$ cat config.mk
export PLATFORM = asap7
export DESIGN_NAME = spi_chan_bank_flat
export DESIGN_NICKNAME = d
export VERILOG_FILES = /design/src/rtl/spi_bank_pkg.sv /design/src/rtl/spi_chan_bank_if.sv /design/src/rtl/spi_shifter.sv /design/src/rtl/spi_chan_bank.sv /design/src/flat_wrapper.sv
export SDC_FILE = /design/constraint.sdc
export NUM_CORES = 1
export LEC_CHECK = 0
export BUFFER_PORTS_ARGS = -buffer_cell BUFx2_ASAP7_75t_R
export CELL_PAD_IN_SITES_DETAIL_PLACEMENT = 0
export CELL_PAD_IN_SITES_GLOBAL_PLACEMENT = 1
export CORE_MARGIN = 1
export CORE_UTILIZATION = 36
export CORNER = BC
export CTS_BUF_LIST = BUFx2_ASAP7_75t_R BUFx4_ASAP7_75t_R BUFx8_ASAP7_75t_R
export DETAILED_ROUTE_END_ITERATION = 6
export PLACE_DENSITY = 0.8
export REMOVE_ABC_BUFFERS = 1
export SYNTH_ARGS = -nofsm -noshare
export SYNTH_HDL_FRONTEND = slang
export SYNTH_SLANG_ARGS = --single-unit
$ cat constraint.sdc
# times in ps, capacitances in fF
create_clock -name sclk -period 230 [get_ports sclk]
set_input_delay 23 -clock sclk [delete_from_list [all_inputs] [get_ports sclk]]
set_output_delay 23 -clock sclk [all_outputs]
set_load 1 [all_outputs]
$ cat src/rtl/spi_bank_pkg.sv
// spi_bank_pkg -- shared definitions for the serial channel register bank.
//   state_t      : frame FSM states (ST_PAR exists only when
//                  SPI_BANK_PARITY_EN is defined)
//   RW_BIT_OFS   : position of the R/W flag counted from the MSB of the
//                  command word (it is the first bit shifted in)
//   even_parity  : XOR reduction used for the optional data parity bit
package spi_bank_pkg;

`ifdef SPI_BANK_PARITY_EN
   typedef enum logic [2:0] {ST_IDLE, ST_CMD, ST_DATA, ST_PAR, ST_DONE} state_t;
`else
   typedef enum logic [2:0] {ST_IDLE, ST_CMD, ST_DATA, ST_DONE} state_t;
`endif

   localparam int RW_BIT_OFS = 0;

   function automatic logic even_parity(input logic [63:0] v);
      return ^v;
   endfunction

endpackage

$ cat src/rtl/spi_chan_bank_if.sv
// spi_chan_bank_if -- serial programming port plus parallel channel outputs.
//   sel, serial_in          : frame enable and serial data (master -> bank)
//   serial_out              : read-back data (bank -> master)
//   ch, wr_strobe, busy, err: channel registers and status (bank -> master)
interface spi_chan_bank_if #(
   parameter int NUM_CH = 8,
   parameter int CH_W   = 8
);
   logic                     sel;
   logic                     serial_in;
   logic                     serial_out;
   logic [NUM_CH*CH_W-1:0]   ch;
   logic [NUM_CH-1:0]        wr_strobe;
   logic                     busy;
   logic                     err;

   modport master (output sel, serial_in,
                   input  serial_out, ch, wr_strobe, busy, err);
   modport slave  (input  sel, serial_in,
                   output serial_out, ch, wr_strobe, busy, err);
endinterface

$ cat src/rtl/spi_shifter.sv
// spi_shifter -- W-bit shift register, MSB first, with parallel load.
//   sclk, rst  : clock, synchronous active-high reset
//   load       : capture load_data (read snapshot); has priority over shift
//   shift      : shift left, serial_in enters at bit 0
//   data       : register contents; data[W-1] is the serial output bit
// W must be at least 2.
module spi_shifter #(
   parameter int W = 8
) (
   input  logic         sclk,
   input  logic         rst,
   input  logic         load,
   input  logic         shift,
   input  logic         serial_in,
   input  logic [W-1:0] load_data,
   output logic [W-1:0] data
);
   logic [W-1:0] data_reg;

   always_ff @(posedge sclk) begin
      if (rst)
         data_reg <= '0;
      else if (load)
         data_reg <= load_data;
      else if (shift)
         data_reg <= {data_reg[W-2:0], serial_in};
   end

   assign data = data_reg;
endmodule

$ cat src/rtl/spi_chan_bank.sv
// spi_chan_bank -- addressed serial read/write bank of NUM_CH x CH_W registers.
//   sclk, rst : the only clock; synchronous active-high reset
//   bus       : spi_chan_bank_if slave port (sel, serial_in, serial_out,
//               ch, wr_strobe, busy, err)
// Frame: R/W bit, ADDR_W address bits, CH_W data bits, all MSB first. A
// write commits one edge after its last data bit; sel must still be high.
// Optional feature macro: SPI_BANK_PARITY_EN adds an even-parity bit after
// the data (checked on writes, driven on reads).
module spi_chan_bank
   import spi_bank_pkg::*;
#(
   parameter int NUM_CH = 8,
   parameter int CH_W   = 8,
   parameter int ADDR_W = 7
) (
   input logic             sclk,
   input logic             rst,
   spi_chan_bank_if.slave  bus
);
   localparam int CMD_W   = ADDR_W + 1;
   localparam int RW_POS  = CMD_W - 1 - RW_BIT_OFS;
   localparam int CNT_MAX = (CMD_W > CH_W) ? CMD_W : CH_W;
   localparam int CNT_W   = $clog2(CNT_MAX + 1);

   state_t                 state_reg, state_next;
   logic [CNT_W-1:0]       cnt_reg, cnt_next;
   logic [CMD_W-1:0]       cmd_reg;
   logic [CMD_W-1:0]       cmd_now;
   logic [ADDR_W-1:0]      addr_now, addr;
   logic                   rw, in_range;
   logic [CH_W-1:0]        snap, sh_data;
   logic [NUM_CH*CH_W-1:0] ch_flat;
   logic [NUM_CH-1:0]      strobe_vec;
   logic                   sh_load, sh_shift, commit, par_bad, do_write;
   logic                   err_reg, so;
`ifdef SPI_BANK_PARITY_EN
   logic                   capture_par, par_bit_reg, rd_par_reg;
`endif

   // Command word including the bit sampled on the current edge; on the
   // last command edge this is the complete word used for the snapshot.
   assign cmd_now  = {cmd_reg[CMD_W-2:0], bus.serial_in};
   assign addr_now = cmd_now[ADDR_W-1:0];
   assign addr     = cmd_reg[ADDR_W-1:0];
   assign rw       = cmd_reg[RW_POS];
   assign in_range = ({1'b0, addr} < (ADDR_W+1)'(NUM_CH));

   // Out-of-range addresses match no channel, so reads return zeros.
   always_comb begin
      snap = '0;
      for (int k = 0; k < NUM_CH; k++)
         if (addr_now == ADDR_W'(k))
            snap = ch_flat[k*CH_W +: CH_W];
   end

   always_ff @(posedge sclk) begin
      if (rst) begin
         state_reg <= ST_IDLE;
         cnt_reg   <= '0;
      end else begin
         state_reg <= state_next;
         cnt_reg   <= cnt_next;
      end
   end

   // In DATA, cnt counts received bits; cnt == CH_W marks the edge after
   // the last data bit, which is where the frame completes.
   always_comb begin
      state_next = state_reg;
      cnt_next   = cnt_reg;
      sh_load    = 1'b0;
      sh_shift   = 1'b0;
      commit     = 1'b0;
`ifdef SPI_BANK_PARITY_EN
      capture_par = 1'b0;
`endif
      if (!bus.sel) begin
         state_next = ST_IDLE;
         cnt_next   = '0;
      end else begin
         case (state_reg)
            ST_IDLE: begin
               state_next = ST_CMD;
               cnt_next   = CNT_W'(1);
            end
            ST_CMD: begin
               if (cnt_reg == CNT_W'(CMD_W-1)) begin
                  state_next = ST_DATA;
                  cnt_next   = '0;
                  sh_load    = 1'b1;
               end else begin
                  cnt_next = cnt_reg + CNT_W'(1);
               end
            end
            ST_DATA: begin
               if (cnt_reg == CNT_W'(CH_W)) begin
`ifdef SPI_BANK_PARITY_EN
                  state_next  = ST_PAR;
                  capture_par = 1'b1;
`else
                  state_next = ST_DONE;
                  commit     = 1'b1;
`endif
               end else begin
                  sh_shift = 1'b1;
                  cnt_next = cnt_reg + CNT_W'(1);
               end
            end
`ifdef SPI_BANK_PARITY_EN
            ST_PAR: begin
               state_next = ST_DONE;
               commit     = 1'b1;
            end
`endif
            ST_DONE: state_next = ST_DONE;
            default: state_next = ST_IDLE;
         endcase
      end
   end

   // One register serves both directions: write data shifts in, the read
   // snapshot shifts out of the MSB.
   spi_shifter #(.W(CH_W)) u_shifter (
      .sclk      (sclk),
      .rst       (rst),
      .load      (sh_load),
      .shift     (sh_shift),
      .serial_in (bus.serial_in),
      .load_data (snap),
      .data      (sh_data)
   );

`ifdef SPI_BANK_PARITY_EN
   assign par_bad = !rw && (par_bit_reg != even_parity(64'(sh_data)));
`else
   assign par_bad = 1'b0;
`endif
   assign do_write = commit && in_range && !rw && !par_bad;

   always_ff @(posedge sclk) begin
      if (rst) begin
         cmd_reg <= '0;
         err_reg <= 1'b0;
`ifdef SPI_BANK_PARITY_EN
         par_bit_reg <= 1'b0;
         rd_par_reg  <= 1'b0;
`endif
      end else begin
         if (bus.sel && (state_reg == ST_IDLE || state_reg == ST_CMD))
            cmd_reg <= cmd_now;
         if (commit && (!in_range || par_bad))
            err_reg <= 1'b1;
`ifdef SPI_BANK_PARITY_EN
         if (capture_par)
            par_bit_reg <= bus.serial_in;
         if (sh_load)
            rd_par_reg <= even_parity(64'(snap));
`endif
      end
   end

   genvar gi;
   generate
      for (gi = 0; gi < NUM_CH; gi++) begin : g_ch
         logic [CH_W-1:0] ch_reg;
         logic            strobe_reg;
         logic            hit;
         assign hit = do_write && (addr == ADDR_W'(gi));
         always_ff @(posedge sclk) begin
            if (rst) begin
               ch_reg     <= '0;
               strobe_reg <= 1'b0;
            end else begin
               strobe_reg <= hit;
               if (hit)
                  ch_reg <= sh_data;
            end
         end
         assign ch_flat[gi*CH_W +: CH_W] = ch_reg;
         assign strobe_vec[gi]           = strobe_reg;
      end
   endgenerate

   // Read data is live only in DATA; the cycle after the last data bit
   // carries the snapshot parity when parity is enabled, else zero.
   always_comb begin
      so = 1'b0;
      if (state_reg == ST_DATA && rw) begin
         if (cnt_reg < CNT_W'(CH_W))
            so = sh_data[CH_W-1];
`ifdef SPI_BANK_PARITY_EN
         else
            so = rd_par_reg;
`endif
      end
   end

   assign bus.serial_out = so;
   assign bus.ch         = ch_flat;
   assign bus.wr_strobe  = strobe_vec;
   assign bus.busy       = (state_reg != ST_IDLE);
   assign bus.err        = err_reg;
endmodule

$ cat src/flat_wrapper.sv
// flat-port wrapper written by rule: the top's interface ports become plain ports
module spi_chan_bank_flat import spi_bank_pkg::*;
#(
   parameter int NUM_CH = 8,
   parameter int CH_W   = 8,
   parameter int ADDR_W = 7
)
  (sclk, rst, bus_sel, bus_serial_in, bus_serial_out, bus_ch, bus_wr_strobe, bus_busy, bus_err);
  spi_chan_bank_if #(.NUM_CH(NUM_CH), .CH_W(CH_W)) bus_i ();
  input logic sclk;
  input logic rst;
  input wire logic [$bits(bus_i.sel)-1:0] bus_sel;
  input wire logic [$bits(bus_i.serial_in)-1:0] bus_serial_in;
  output wire logic [$bits(bus_i.serial_out)-1:0] bus_serial_out;
  output wire logic [$bits(bus_i.ch)-1:0] bus_ch;
  output wire logic [$bits(bus_i.wr_strobe)-1:0] bus_wr_strobe;
  output wire logic [$bits(bus_i.busy)-1:0] bus_busy;
  output wire logic [$bits(bus_i.err)-1:0] bus_err;
  assign bus_i.sel = bus_sel;
  assign bus_i.serial_in = bus_serial_in;
  assign bus_serial_out = bus_i.serial_out;
  assign bus_ch = bus_i.ch;
  assign bus_wr_strobe = bus_i.wr_strobe;
  assign bus_busy = bus_i.busy;
  assign bus_err = bus_i.err;
  spi_chan_bank #(.NUM_CH(NUM_CH), .CH_W(CH_W), .ADDR_W(ADDR_W)) u_core (.sclk(sclk), .rst(rst), .bus(bus_i));
endmodule
### Word level (Yosys, flattened, before mapping)

Index checks and enable logic that the tools add are counted.

* register bits: 96
* bits of input ports: 4
* output and inout bits: 75
* word-level logic and storage cells: 99

* mux-type cells: 27
* bitwise logic cells: 1
* reduce and logical (&&, ||, !) cells: 25
* add/subtract/negate cells: 1
* equal/unequal tests: 22
* magnitude comparators: 2

Operators by type and width (count)
* 8-bit two-way mux: 10
* 7-bit by 3-bit == test with 1-bit output, second input constant: 8
* 7-bit by 2-bit == test with 1-bit output, second input constant: 4
* 7-bit by 1-bit == test with 1-bit output, second input constant: 2
* 7-bit logical NOT: 2
* 1-bit logical AND: 13
* 3-bit case mux with 4 select lines: 1
* 4-bit case mux with 3 select lines: 1
* 1-bit two-way mux: 11
* 4-bit two-way mux: 2
* 7-bit by 4-bit < comparator with 1-bit output, second input constant: 1
* 3-bit by 2-bit == test with 1-bit output, second input constant: 2
* 3-bit two-way mux: 2
* 3-bit nonzero test: 2
* 4-bit by 1-bit adder with 4-bit output, second input constant: 1
* 4-bit by 3-bit == test with 1-bit output, second input constant: 1
* 4-bit == test, second input constant: 1
* 4-bit < comparator, second input constant: 1
* 2-bit by 1-bit inequality test with 1-bit output, second input constant: 2
* 2-bit AND reduction: 2
* 3-bit by 1-bit == test with 1-bit output, second input constant: 1
* 3-bit logical NOT: 1
* 1-bit logical NOT: 2
* 2-bit inequality test, second input constant: 1
* 4 further kinds: 4

### Depth between registers and ports, before layout

Gate-level depths: netlist of run 1.

* depth in word-level cells: 10
* gate-level depth with buffers: 8
* depth with buffers taken out: 5

### Modules after synthesis

A second synthesis of run 1 with hierarchy kept.

* cells, all modules: 661
* area total of the unflattened synthesis: 78.994 um^2

By module, submodules not included
* spi_chan_bank: seq. area each 25.369 um^2, cells an instance 606, instances 1, area an instance 72.769 um^2
* spi_shifter: seq. area each 2.333 um^2, cells an instance 55, instances 1, area an instance 6.226 um^2

### Worst setup path before layout of run 1

No wires, ideal clock.

* kind: reg2reg
* from: register u_core.cnt_reg[0]
* to: register u_core.g_ch[4].ch_reg[7]
* cell stages (with the launch flop): 8
* data arrival time: 184.9 ps
* buffers on the path: 2
* data required time: 214.8 ps
* path slack: 29.9 ps
* setup time: 15.2 ps
* period minus slack after synthesis: 200.1 ps
* path through: DFFHQNx1 INVx2 OR4x2 OR5x1 BUFx6f BUFx12f NAND2x1 OA211x2

* word-level cells in the longest chain between the ends: 7

Ends and longest elaborated chain
* from (decl): line spi_chan_bank.sv:26 `logic [CNT_W-1:0] cnt_reg, cnt_next;`
* from (signal assigned): line spi_chan_bank.sv:62 `cnt_reg <= cnt_next;`
* 4-bit == test: line spi_chan_bank.sv:96 `if (cnt_reg == CNT_W'(CH_W)) begin`
* 1-bit two-way mux: line spi_chan_bank.sv:96
* 1-bit two-way mux: line spi_chan_bank.sv:81 `case (state_reg)`
* 1-bit two-way mux: line spi_chan_bank.sv:77 `if (!bus.sel) begin`
* 1-bit logical AND (2 in series): line spi_chan_bank.sv:138 `assign do_write = commit && in_range && !rw && !par_bad;`
* 1-bit logical AND: line spi_chan_bank.sv:168 `assign hit = do_write && (addr == ADDR_W'(gi));`
* to (signal assigned): line spi_chan_bank.sv:176 `ch_reg <= sh_data;`
* to (decl): line spi_chan_bank.sv:165 `logic [CH_W-1:0] ch_reg;`

Every way passes these cells.
A chain may end at the register's enable or synchronous reset.

### Worst setup path after layout of run 1

* from: register u_core.cnt_reg[1]
* to: register u_core.g_ch[1].ch_reg[1]

* word-level cells in the longest chain between the ends: 7

Ends and longest elaborated chain (line)
* 4-bit == test: spi_chan_bank.sv:96
* 1-bit two-way mux: spi_chan_bank.sv:96
* 1-bit two-way mux: spi_chan_bank.sv:81
* 1-bit two-way mux: spi_chan_bank.sv:77
* 1-bit logical AND (2 in series): spi_chan_bank.sv:138
* 1-bit logical AND: spi_chan_bank.sv:168
* to (signal assigned): spi_chan_bank.sv:176
* to (decl): spi_chan_bank.sv:165

Every way passes these cells.

==> summary.md, run 1 <==
| Metric | Value |
|---|---|
| M3 WL | `774 µm` |
| Max reg flops | `64` |
| CP Max Fanout | `17` |
| Clock slew at reported path FFs | `roughly 23 ps` |
| Largest net degree at the start of global routing | `33` |
| Vias per inst | `7.06` |
| Pwr dens | `13600 nW/µm²` |
| Slew HR | `77.7%` |
| Synth Register Bits | `95` |
| Cell count after synthesis | `roughly 570` |
| Worst EP required | `273 ps` |
| Crit path kind | `reg -> reg` |
| Number of global-route vias before repair | `4811` |
| Sequential element share of the synthesized area | `38.8%` |
| Row cnt | `51` |
| CP Capture Type | `register` |
| Most common library cell in the layout ignoring fill and taps | `INVx1` |
| Setup-failing EPs final | `0` |
| Die W | `16.1 µm` |
| Total wire length | `roughly 1600 µm` |
| CTS sink count | `95` |
| Worst hold slack | `6.26 ps` |
| Clock Skews | `about 4.2 ps` |
| DR DRC count | `0` |
| Post-synthesis async set-or-reset flop share | `0%` |
| M4 routed WL | `between 100 and 150 µm` |
| Port Buffer Count | `78` |
| Synth Warn # | `1` |
| Initial drt markers | `around 180` |
| Hold Buf Count CTS | `0` |
| Non-filler cells, final | `approximately 750` |
| Syn avg cell area | `~0.12 µm²` |
| DRT Pass-1 Iters | `4` |
| Finished Cell Area | `78.6 µm²` |
| CP peak stage delay | `56 ps` |
| Net Sw Power | `just under 300 µW` |
| Postcts setup bufs | `0` |
| Sequential share of power | `58.9%` |
| Worst-margin pin slew | `71.4 ps` |
| Routability cong. | `just under 0.6` |
| Post-CTS sizing | `0` |
| Power, Total | `approximately 1.1 mW` |
| Dpl cell area | `76.9 µm²` |
| Area growth syn-to-layout | `10.2%` |
| Worst hold path type | `in -> reg` |
| Die Ht | `around 16 µm` |
| GRT Total Usage | `7.62%` |
| Placed insts | `730` |
| H-tree Lvls | `3` |
| Core footprint | `about 190 µm²` |
| Switching Fraction | `~28%` |
| Initial Utilization | `36.9%` |
| WP data arrival | `approximately 250 ps` |
| Dpl hpwl | `1220 µm` |
| Library cells used by synthesis | `33` |
| Pleak | `53.1 nW` |
| Nets | `approximately 640` |
| Most frequent cells in the layout | `INVx1 (97), NAND2x1 (95), DFFHQNx1 (95)` |
| Comb pwr share | `roughly 8.2%` |
| DRT antenna net count | `0` |
| Number of diodes | `0` |
| Drt wl/cell | `2.21 µm` |
| Status | `completed` |
| Maximum VDD drop | `3.80 mV` |
| Post-route minimum period | `~210 ps` |
| Final worst-path cycle share | `90.6%` |
| Max Cap Viol | `0` |
| Longest Clk Path Bufs | `2` |
| RSZ-0062 raised after global routing | `no` |
| Crit path cell chain | `INVx2 > OR4x2 > OR5x1 > BUFx3 > NAND2x1 > OA211x2` |
| Clock power frac | `~33%` |
| Slew Limit Fails | `0` |
| Max frequency | `4800 MHz` |
| Die area | `258 µm²` |
| Number of buffers created by CTS | `9` |
| Syn Std Cell Area | `slightly above 70 µm²` |
| Internal | `772 µW` |
| Share of cells above drive strength 1 | `39.0%` |
| First-pass GRT wire length | `2510 µm` |
| Root Driver | `BUFx4` |
| Final hold violations | `0` |
| GR Overflow Total | `0` |
| Ports | `79` |
| Via count | `roughly 5300` |
| CTS tree | `done` |
| Worst-Skew Late Latency | `50 ps` |
| WL M2 | `672 µm` |
| CP max-delay cell | `DFFHQNx1` |
| Main synth FF type | `DFFHQNx1` |
| CP Launch Type | `register` |
[worst max-delay path: cells and delay by family, from the launching register on]
family,cells,cell delay [ps]
simple gates,3,81
compound gates,1,21
buf+inv,2,36
flops,1,56
[stage by stage]
stage                     setup slack [ps]  utilization [%]  TNS, ps
after floorplan                      -24.0                -     -699
after global placement                24.0             39.8        0
after detailed placement              23.1             39.8        0
after CTS                             25.0             40.7        0
after global routing                  17.1             40.7        0
final                                 21.6             40.7        0
[final cells by class]
class	instances	area (µm²)
inverter	102	4.55
timing repair buffer	104	8.02
clock inverter	6	0.744
fill	968	115
sequential	95	27.7
tap	102	2.97
multi-input combinational	327	33.6
clock buffer	10	0.991
[power by group through the flow]
stage / logic [mW] / clock network, mW / registers [mW]
2_1_floorplan: 0.0563 / 0 / 0.659
3_3_place_gp: 0.0864 / 0 / 0.654
3_5_place_dp: 0.0871 / 0 / 0.654
4_1_cts: 0.0873 / 0.353 / 0.629
5_1_grt: 0.0913 / 0.368 / 0.629
6_report: 0.0878 / 0.351 / 0.629
[layer usage]
layer	track usage, %	part of all wire, %	vias to the layer above
M7	0	0	-
M6	0	0.061	0
M5	2.44	3.2	2
M4	2.02	9.0	60
M3	14.8	47	320
M2	17.8	41	2844
M1	-	-	2039
[synth_stat cells, types with 3 or more instances]
master	instances	area (µm²)
AND3x1	12	1.05
INVx2	4	0.233
BUFx12f	5	1.31
DFFHQNx1	95	27.7
OA22x2	4	0.583
OR5x1	7	0.816
BUFx6f	12	1.75
BUFx3	3	0.262
OA211x2	85	9.91
OA21x2	9	0.919
NOR2x1	15	1.31
AND2x2	20	1.75
NAND2x1	95	8.31
AO21x1	29	2.54
BUFx2	29	2.11
INVx1	97	4.24
AOI221x1	8	1.63
OR3x1	17	1.49
OR2x2	3	0.262
AND4x1	6	0.612
[final timing paths]
path / start / endpoint / slack [ps] / depth (start not counted)
max reg2reg: u_core.cnt_reg[1] / u_core.g_ch[1].ch_reg[1] / 22 / 6
min: rst / u_core.g_ch[6].strobe_reg / 6 / 3
min reg2reg: u_core.g_ch[7].ch_reg[7] / u_core.g_ch[7].ch_reg[7] / 55 / 2
max: u_core.cnt_reg[1] / u_core.g_ch[1].ch_reg[1] / 22 / 6
[cell families (layout without fill, tap and decap cells)]
| group | Yosys count | count (layout) | synth area share, % |
|---|---|---|---|
| buffers and inverters | 151 | 222 | 14.0 |
| AO/OA/AOI/OAI | 142 | 142 | 23.2 |
| AND/OR/NAND/NOR | 183 | 183 | 23.5 |
| XOR/XNOR | 1 | 1 | 0.225 |
| flip-flops | 95 | 95 | 38.8 |
| adder cells (fa/ha/maj) | 1 | 1 | 0.184 |
Power figures use the tool's default switching activity.
==> inputs of run 2 (changes only) <==
--- a/config.mk
+++ b/config.mk
@@ -11,7 +11,7 @@
 export CORE_MARGIN = 1
 export CORE_UTILIZATION = 36
 export CORNER = BC
-export CTS_BUF_LIST = BUFx2_ASAP7_75t_R BUFx4_ASAP7_75t_R BUFx8_ASAP7_75t_R
+export CTS_BUF_LIST = BUFx4_ASAP7_75t_R
 export DETAILED_ROUTE_END_ITERATION = 6
 export PLACE_DENSITY = 0.8
 export REMOVE_ABC_BUFFERS = 1
==> run 2 against run 1 <==
Compared with the run above:
- sequential share of layout area hardly changed
- clock power is 1% higher
- core utilization hardly changed
- critical path type unchanged
==> summary.md, run 2 (synthesized netlist as in run 1, its figures left out) <==
| Metric | Value |
|---|---|
| Net Sw Power | `296 µW (was 295 µW)` |
| Hold Path Cell Cnt | `3 (unchanged)` |
| Worst EP required | `273 ps (about the same)` |
| Switching Fraction | `27.6% (about the same)` |
| Setup-failing EPs final | `0 (unchanged)` |
| DR DRC count | `0 (unchanged)` |
| H-tree Lvls | `3 (unchanged)` |
| Area of the multi-input gates | `33.6 µm² (unchanged)` |
| Clock Skews | `4.16 ps (was 4.19 ps)` |
| Max frequency | `4820 MHz (was 4800 MHz)` |
| Row cnt | `51 (unchanged)` |
| Clock slew at reported path FFs | `23 ps (about the same)` |
| GR Overflow Total | `0 (unchanged)` |
| Most common library cell in the layout ignoring fill and taps | `INVx1 (unchanged)` |
| Slew Limit Fails | `0 (unchanged)` |
| Die W | `16.1 µm (unchanged)` |
| Pleak | `53.1 nW (about the same)` |
| Share of cells above drive strength 1 | `39.0% (unchanged)` |
| M3 WL | `777 µm (was 774 µm)` |
| Power, Total | `1.07 mW (about the same)` |
| Longest Clk Path Bufs | `2 (unchanged)` |
| First-pass GRT wire length | `2510 µm (about the same)` |
| M4 routed WL | `151 µm (was 148 µm)` |
| CP Capture Type | `register (unchanged)` |
| GRT Total Usage | `7.63% (was 7.62%)` |
| Initial drt markers | `165 (was 177)` |
| Routability cong. | `0.588 (unchanged)` |
| Most frequent cells in the layout | `INVx1 (97), NAND2x1 (95), DFFHQNx1 (95) (unchanged)` |
| Max reg flops | `64 (unchanged)` |
| WP data arrival | `250 ps (was 251 ps)` |
| CTS tree | `done (unchanged)` |
| Beginning of the critical path | `u_core.cnt_reg[1] (unchanged)` |
| CP Max Fanout | `17 (unchanged)` |
| Die Ht | `16.1 µm (unchanged)` |
| Hold Buf Count CTS | `0 (unchanged)` |
| WL M2 | `670 µm (was 672 µm)` |
| Crit path to | `u_core.g_ch[1].ch_reg[1] (unchanged)` |
| Area growth syn-to-layout | `10.3% (was 10.2%)` |
| Root Driver | `BUFx4 (unchanged)` |
| DRT antenna net count | `0 (unchanged)` |
| Worst-Skew Late Latency | `51 ps (was 50 ps)` |
| Dpl hpwl | `1220 µm (unchanged)` |
| # fillers | `967 (was 968)` |
| Reg2reg start | `u_core.cnt_reg[1] (unchanged)` |
| Ports | `79 (unchanged)` |
| Largest net degree at the start of global routing | `33 (unchanged)` |
| Number of buffers created by CTS | `9 (unchanged)` |
| Number of global-route vias before repair | `4804 (was 4811)` |
| Final worst-path cycle share | `90.2% (was 90.6%)` |
| Core footprint | `193 µm² (unchanged)` |
| CTS sink count | `95 (unchanged)` |
| Worst hold path type | `in -> reg (unchanged)` |
| Post-route minimum period | `207 ps (was 208 ps)` |
| Drt wl/cell | `2.21 µm (about the same)` |
| Postcts setup bufs | `0 (unchanged)` |
| DRT Pass-1 Iters | `4 (unchanged)` |
| Register-to-Register Path Depth | `6 (unchanged)` |
| Pwr dens | `13600 nW/µm² (about the same)` |
| Register Area | `27.7 µm² (unchanged)` |
| Internal | `777 µW (was 772 µW)` |
| Reg-to-Reg End | `u_core.g_ch[1].ch_reg[1] (unchanged)` |
| Pre-CTS setup slack | `23.1 ps (unchanged)` |
| Post-CTS sizing | `0 (unchanged)` |
| Nets | `643 (unchanged)` |
| Initial Utilization | `36.9% (unchanged)` |
| Clock power frac | `33.2% (was 32.9%)` |
| Via count | `5272 (was 5265)` |
| CP Launch Type | `register (unchanged)` |
| Total wire length | `1650 µm (about the same)` |
| Port Buffer Count | `78 (unchanged)` |
| R2r setup slk | `23 ps (was 22 ps)` |
| Crit path kind | `reg -> reg (unchanged)` |
| Final hold violations | `0 (unchanged)` |
| Number of diodes | `0 (unchanged)` |
| Sequential share of power | `58.6% (was 58.9%)` |
| Maximum VDD drop | `3.81 mV (was 3.80 mV)` |
| RSZ-0062 raised after global routing | `no (unchanged)` |
| Comb pwr share | `8.2% (about the same)` |
| Final worst slack | `22.5 ps (was 21.6 ps)` |
| Vias per inst | `7.07 (was 7.06)` |
| Status | `completed (unchanged)` |
| Worst-margin pin slew | `72.7 ps (was 71.4 ps)` |
| Max Cap Viol | `0 (unchanged)` |
| Slew HR | `77.3% (was 77.7%)` |
| Die area | `258 µm² (unchanged)` |
## run 2: changes by cell type in the layout (fill, tap and decap cells not counted)
cell | previous run | this run
BUFx2 | 79 | 78
BUFx4 | 9 | 10
## run 2: how the worst min path moves through the flow
| stage | startpoint | end |
|---|---|---|
| 6_report | rst | u_core.g_ch[6].strobe_reg |
| 2_1_floorplan | rst | u_core.g_ch[0].strobe_reg |
| 3_5_place_dp | u_core.g_ch[7].ch_reg[7] | u_core.g_ch[7].ch_reg[7] |
| 4_1_cts | bus_sel | u_core.cnt_reg[1] |
| 5_1_grt | rst | u_core.g_ch[6].strobe_reg |
| 3_3_place_gp | u_core.g_ch[7].ch_reg[7] | u_core.g_ch[7].ch_reg[7] |
## run 2: layout make-up
class / instances / share of cell area [%]
Clock inverter: 6 / 0.945
Inverter: 102 / 5.78
Multi-Input combinational cell: 327 / 42.8
Sequential cell: 95 / 35.2
Timing Repair Buffer: 104 / 10.2
Tap cell: 102 / 3.78
Clock buffer: 10 / 1.30
## run 2: power by group through the flow
stage / clock network, mW / logic, mW / registers (mW)
6_report: 0.356 / 0.0881 / 0.629
3_3_place_gp: 0 / 0.0864 / 0.654
2_1_floorplan: 0 / 0.0563 / 0.659
3_5_place_dp: 0 / 0.0871 / 0.654
4_1_cts: 0.357 / 0.0873 / 0.629
5_1_grt: 0.373 / 0.0913 / 0.629
## run 2: per-layer routing
layer	share of wire [%]	global-route usage, %	up-vias
M1	-	-	2039
M7	0	0	-
M5	3.2	2.44	0
M3	47	14.8	320
M4	9.1	2.02	58
M2	41	17.9	2855
M6	0	0	0
## run 2: critical path, cell delays in order, from the launching register on
cell	delay [ps]
DFFHQNx1	56
INVx2	9
OR4x2	38
OR5x1	30
BUFx3	28
NAND2x1	13
OA211x2	21
## run 2: per-stage QoR
stage          area [µm²]  std cells  TNS (ps)  hold WS, ps  util [%]
2_1_floorplan        65.9        524      -699         19.4         -
6_report             78.6        746         0         5.99      40.7
5_1_grt              78.6        746         0         4.33      40.7
3_3_place_gp         76.9        730         0         53.5      39.8
4_1_cts              78.6        746         0         4.68      40.7
3_5_place_dp         76.9        730         0         54.3      39.8
==> inputs of run 3 (changes only) <==
--- a/config.mk
+++ b/config.mk
@@ -8,7 +8,7 @@
 export BUFFER_PORTS_ARGS = -buffer_cell BUFx2_ASAP7_75t_R
 export CELL_PAD_IN_SITES_DETAIL_PLACEMENT = 0
 export CELL_PAD_IN_SITES_GLOBAL_PLACEMENT = 1
-export CORE_MARGIN = 1
+export CORE_MARGIN = 1.5
 export CORE_UTILIZATION = 36
 export CORNER = BC
 export CTS_BUF_LIST = BUFx4_ASAP7_75t_R
@@ -17,4 +17,6 @@
 export REMOVE_ABC_BUFFERS = 1
 export SYNTH_ARGS = -nofsm -noshare
 export SYNTH_HDL_FRONTEND = slang
+export SYNTH_HIERARCHICAL = 1
+export SYNTH_MINIMUM_KEEP_SIZE = 0
 export SYNTH_SLANG_ARGS = --single-unit
==> constraint.sdc (replaced) <==
# times in ps, capacitances in fF
create_clock -name sclk -period 237 [get_ports sclk]
set_input_delay 23.7 -clock sclk [delete_from_list [all_inputs] [get_ports sclk]]
set_output_delay 23.7 -clock sclk [all_outputs]
set_load 1 [all_outputs]
==> run 3 against run 2 <==
Compared with the run above:
- via count rose by 15%
- sequential cell count did not move
- global-route usage fell by 0.43 points
- critical path depth did not move
- worst hold slack got worse by 0.39 ps
- die area rose by 23%
- largest cell class unchanged
- largest power group unchanged
- highest routed layer unchanged
==> summary.md, run 3 <==
| Metric | Value |
|---|---|
| Status | `completed (unchanged)` |
| Beginning of the critical path | `u_core/cnt_reg[0] (was u_core.cnt_reg[1])` |
| Number of global-route vias before repair | `5278 (was 4804)` |
| Worst EP required | `288 ps (was 273 ps)` |
| Library cells used by synthesis | `37 (was 33)` |
| Slew Limit Fails | `0 (unchanged)` |
| Cell count after synthesis | `661 (was 573)` |
| Synth Register Bits | `95 (unchanged)` |
| Hold Buf Count CTS | `0 (unchanged)` |
| Most instantiated cells after synthesis | `INVx1 (100), DFFHQNx1 (95), NOR2x1 (85), AND4x1 (71), AO21x1 (63) (was INVx1 (97), DFFHQNx1 (95), NAND2x1 (95), OA211x2 (85))` |
| Pwr dens | `12300 nW/µm² (was 13600 nW/µm²)` |
| Initial drt markers | `177 (was 165)` |
| Register Area | `27.7 µm² (unchanged)` |
| Postcts setup bufs | `0 (unchanged)` |
| CTS sink count | `95 (unchanged)` |
| Pleak | `55.8 nW (was 53.1 nW)` |
| RSZ-0062 raised after global routing | `no (unchanged)` |
| Synth Warn # | `34 (was 1)` |
| Most common library cell in the layout ignoring fill and taps | `INVx1 (unchanged)` |
| Dpl cell area | `84.7 µm² (was 76.9 µm²)` |
| Syn avg cell area | `0.120 µm² (was 0.124 µm²)` |
| Finished Cell Area | `86.2 µm² (was 78.6 µm²)` |
| First-pass GRT wire length | `2930 µm (was 2510 µm)` |
| Syn Std Cell Area | `79.0 µm² (was 71.3 µm²)` |
| Dpl hpwl | `1390 µm (was 1220 µm)` |
| Register-to-Register Path Depth | `6 (unchanged)` |
| Number of diodes | `0 (unchanged)` |
| GR Overflow Total | `0 (unchanged)` |
| Max frequency | `4850 MHz (was 4820 MHz)` |
| WP data arrival | `257 ps (was 250 ps)` |
| Reg2reg start | `u_core/cnt_reg[0] (was u_core.cnt_reg[1])` |
| Total wire length | `1940 µm (was 1650 µm)` |
| Max reg flops | `64 (unchanged)` |
| Worst path most repeated cell | `OR3x1` |
| CTS tree | `done (unchanged)` |
| Worst-margin pin slew | `165 ps (was 72.7 ps)` |
| Hold Path Cell Cnt | `4 (was 3)` |
| Final hold violations | `0 (unchanged)` |
| Max Cap Viol | `0 (unchanged)` |
| Nets | `716 (was 643)` |
| Ports | `79 (unchanged)` |
| DRT Pass-1 Iters | `4 (unchanged)` |
| Drt wl/cell | `2.36 µm (was 2.21 µm)` |
| Post-synth top area share | `35.1% (was 38.8%)` |
| Post-route minimum period | `206 ps (was 207 ps)` |
| H-tree Lvls | `3 (unchanged)` |
| CP Capture Type | `register (unchanged)` |
| Vias per inst | `7.33 (was 7.07)` |
| Core footprint | `216 µm² (was 193 µm²)` |
| Row cnt | `54 (was 51)` |
| Post-synthesis async set-or-reset flop share | `0% (unchanged)` |
| CP Launch Type | `register (unchanged)` |
| Cell taking the most area after synthesis | `DFFHQNx1 (unchanged)` |
| Port Buffer Count | `78 (unchanged)` |
| Clock slew at reported path FFs | `22 ps (was 23 ps)` |
| Crit path kind | `reg -> reg (unchanged)` |
| DRT antenna net count | `0 (unchanged)` |
| # fillers | `1112 (was 967)` |
| R2r setup slk | `31 ps (was 23 ps)` |
| Hold Crit Endpoint | `u_core/bus.err (was u_core.g_ch[6].strobe_reg)` |
| Die area | `317 µm² (was 258 µm²)` |
| Die Ht | `17.8 µm (was 16.1 µm)` |
| Post-CTS sizing | `0 (unchanged)` |
| Die W | `17.8 µm (was 16.1 µm)` |
| Routability cong. | `0.585 (was 0.588)` |
| Root Driver | `BUFx4 (unchanged)` |
| Maximum VDD drop | `3.88 mV (was 3.81 mV)` |
| Crit path cell chain | `OR3x1 > OR3x1 > NOR2x1 > OR2x2 > INVx1 > AO21x1 (was INVx2 > OR4x2 > OR5x1 > BUFx3 > NAND2x1 > OA211x2)` |
| Slew HR | `48.6% (was 77.3%)` |
| Sequential element share of the synthesized area | `35.1% (was 38.8%)` |
| Area of the multi-input gates | `41.7 µm² (was 33.6 µm²)` |
| Area growth syn-to-layout | `9.16% (was 10.3%)` |
| Main synth FF type | `DFFHQNx1 (unchanged)` |
| Initial Utilization | `36.6% (was 36.9%)` |
| CP Max Fanout | `10 (was 17)` |
| Final worst-path cycle share | `86.9% (was 90.2%)` |
| HP Start | `bus_sel (was rst)` |
| Via count | `6047 (was 5272)` |
| Reg-to-Reg End | `u_core/u_shifter/data[6] (was u_core.g_ch[1].ch_reg[1])` |
| Post-layout util | `40.0% (was 40.7%)` |
| Worst hold path type | `in -> reg (unchanged)` |
| GRT Total Usage | `7.20% (was 7.63%)` |
| CP max-delay cell | `DFFHQNx1 (unchanged)` |
| Worst-Skew Late Latency | `50 ps (was 51 ps)` |
| Share of cells above drive strength 1 | `31.1% (was 39.0%)` |
| Synth area leaders | `DFFHQNx1 (35%), NOR2x1 (9.4%), AND4x1 (9.2%) (was DFFHQNx1 (39%), OA211x2 (14%), NAND2x1 (12%))` |
| CP peak stage delay | `51 ps (was 56 ps)` |
| Most frequent cells in the layout | `INVx1 (100), DFFHQNx1 (95), NOR2x1 (85) (was INVx1 (97), NAND2x1 (95), DFFHQNx1 (95))` |
| Most numerous cell in the Yosys netlist | `INVx1 (unchanged)` |
| Number of buffers created by CTS | `9 (unchanged)` |
| Setup-failing EPs final | `0 (unchanged)` |
| DR DRC count | `0 (unchanged)` |
| Longest Clk Path Bufs | `2 (unchanged)` |
| Clock Skews | `3.80 ps (was 4.16 ps)` |
| Largest net degree at the start of global routing | `53 (was 33)` |
run 3: cell types whose count changed after synthesis, sizes merged, moves of 6 or more:
| cell | change |
|---|---|
| AND4 | +70 |
| AO21 | +74 |
| AOI221 | -6 |
| BUF | +6 |
| NAND2 | -63 |
| NAND3 | +8 |
| NOR2 | +70 |
| OA21 | -7 |
| OA211 | -64 |
| OR3 | -12 |
run 3: layout make-up:
class                      instances  share of cell area, %
clock inverter                     6                  0.541
sequential                        95                   32.1
clock buffer                      10                   1.18
timing repair buffer              95                   8.66
inverter                         105                   5.44
tap                              108                   3.65
multi-input combinational        406                   48.4
run 3: worst max-delay path, delay by kind of cell (launching register included):
kind            cells  cell delay, ps
simple gates        4             117
compound gates      1              21
flops               1              51
buf+inv             1              16
run 3: stage by stage:
stage / setup TNS (ps) / power [mW] / setup slack (ps) / hold slack [ps] / cells
floorplan: -2036 / 0.708 / -76.2 / 18.4 / 606
global placement: 0 / 0.744 / 31.4 / 36.3 / 809
detailed placement: 0 / 0.744 / 30.7 / 36.7 / 809
CTS: 0 / 1.06 / 33.9 / 4.54 / 825
global route: 0 / 1.08 / 25.8 / 4.98 / 825
finish: 0 / 1.06 / 31.0 / 5.61 / 825
run 3: metal layers:
layer | global-route usage, % | vias to the layer above | share of wire [%] | wire length [µm]
M7 | 0 | - | 0 | 0
M6 | 0 | 0 | 0 | 0
M5 | 1.63 | 0 | 1.7 | 34
M4 | 2.20 | 50 | 9.7 | 189
M3 | 13.4 | 394 | 46 | 898
M2 | 17.9 | 3265 | 42 | 822
M1 | - | 2338 | - | -
run 3: worst max path at each step:
stage	to	slack, ps	cells after the start
finish	u_core/u_shifter/data[6]	31	6
global route	u_core/u_shifter/data[6]	26	7
CTS	bus_serial_out	34	3
detailed placement	u_core/u_shifter/data[6]	31	6
global placement	u_core/u_shifter/data[5]	31	6
floorplan	u_core/u_shifter/data[0]	-76	6
run 3: cells by family after synthesis:
logic type               Yosys count  synth area share (%)
adder cells (fa/ha/maj)            1                 0.166
buffers and inverters            160                  12.1
AND/OR/NAND/NOR                  260                  33.9
AO/OA/AOI/OAI                    145                  18.7
flip-flops                        95                  35.1
run 3: report_power, final:
part / internal, mW / switching [mW]
Clock: 0.115 / 0.222
Sequential: 0.604 / 0.00777
Combinational: 0.0380 / 0.0713
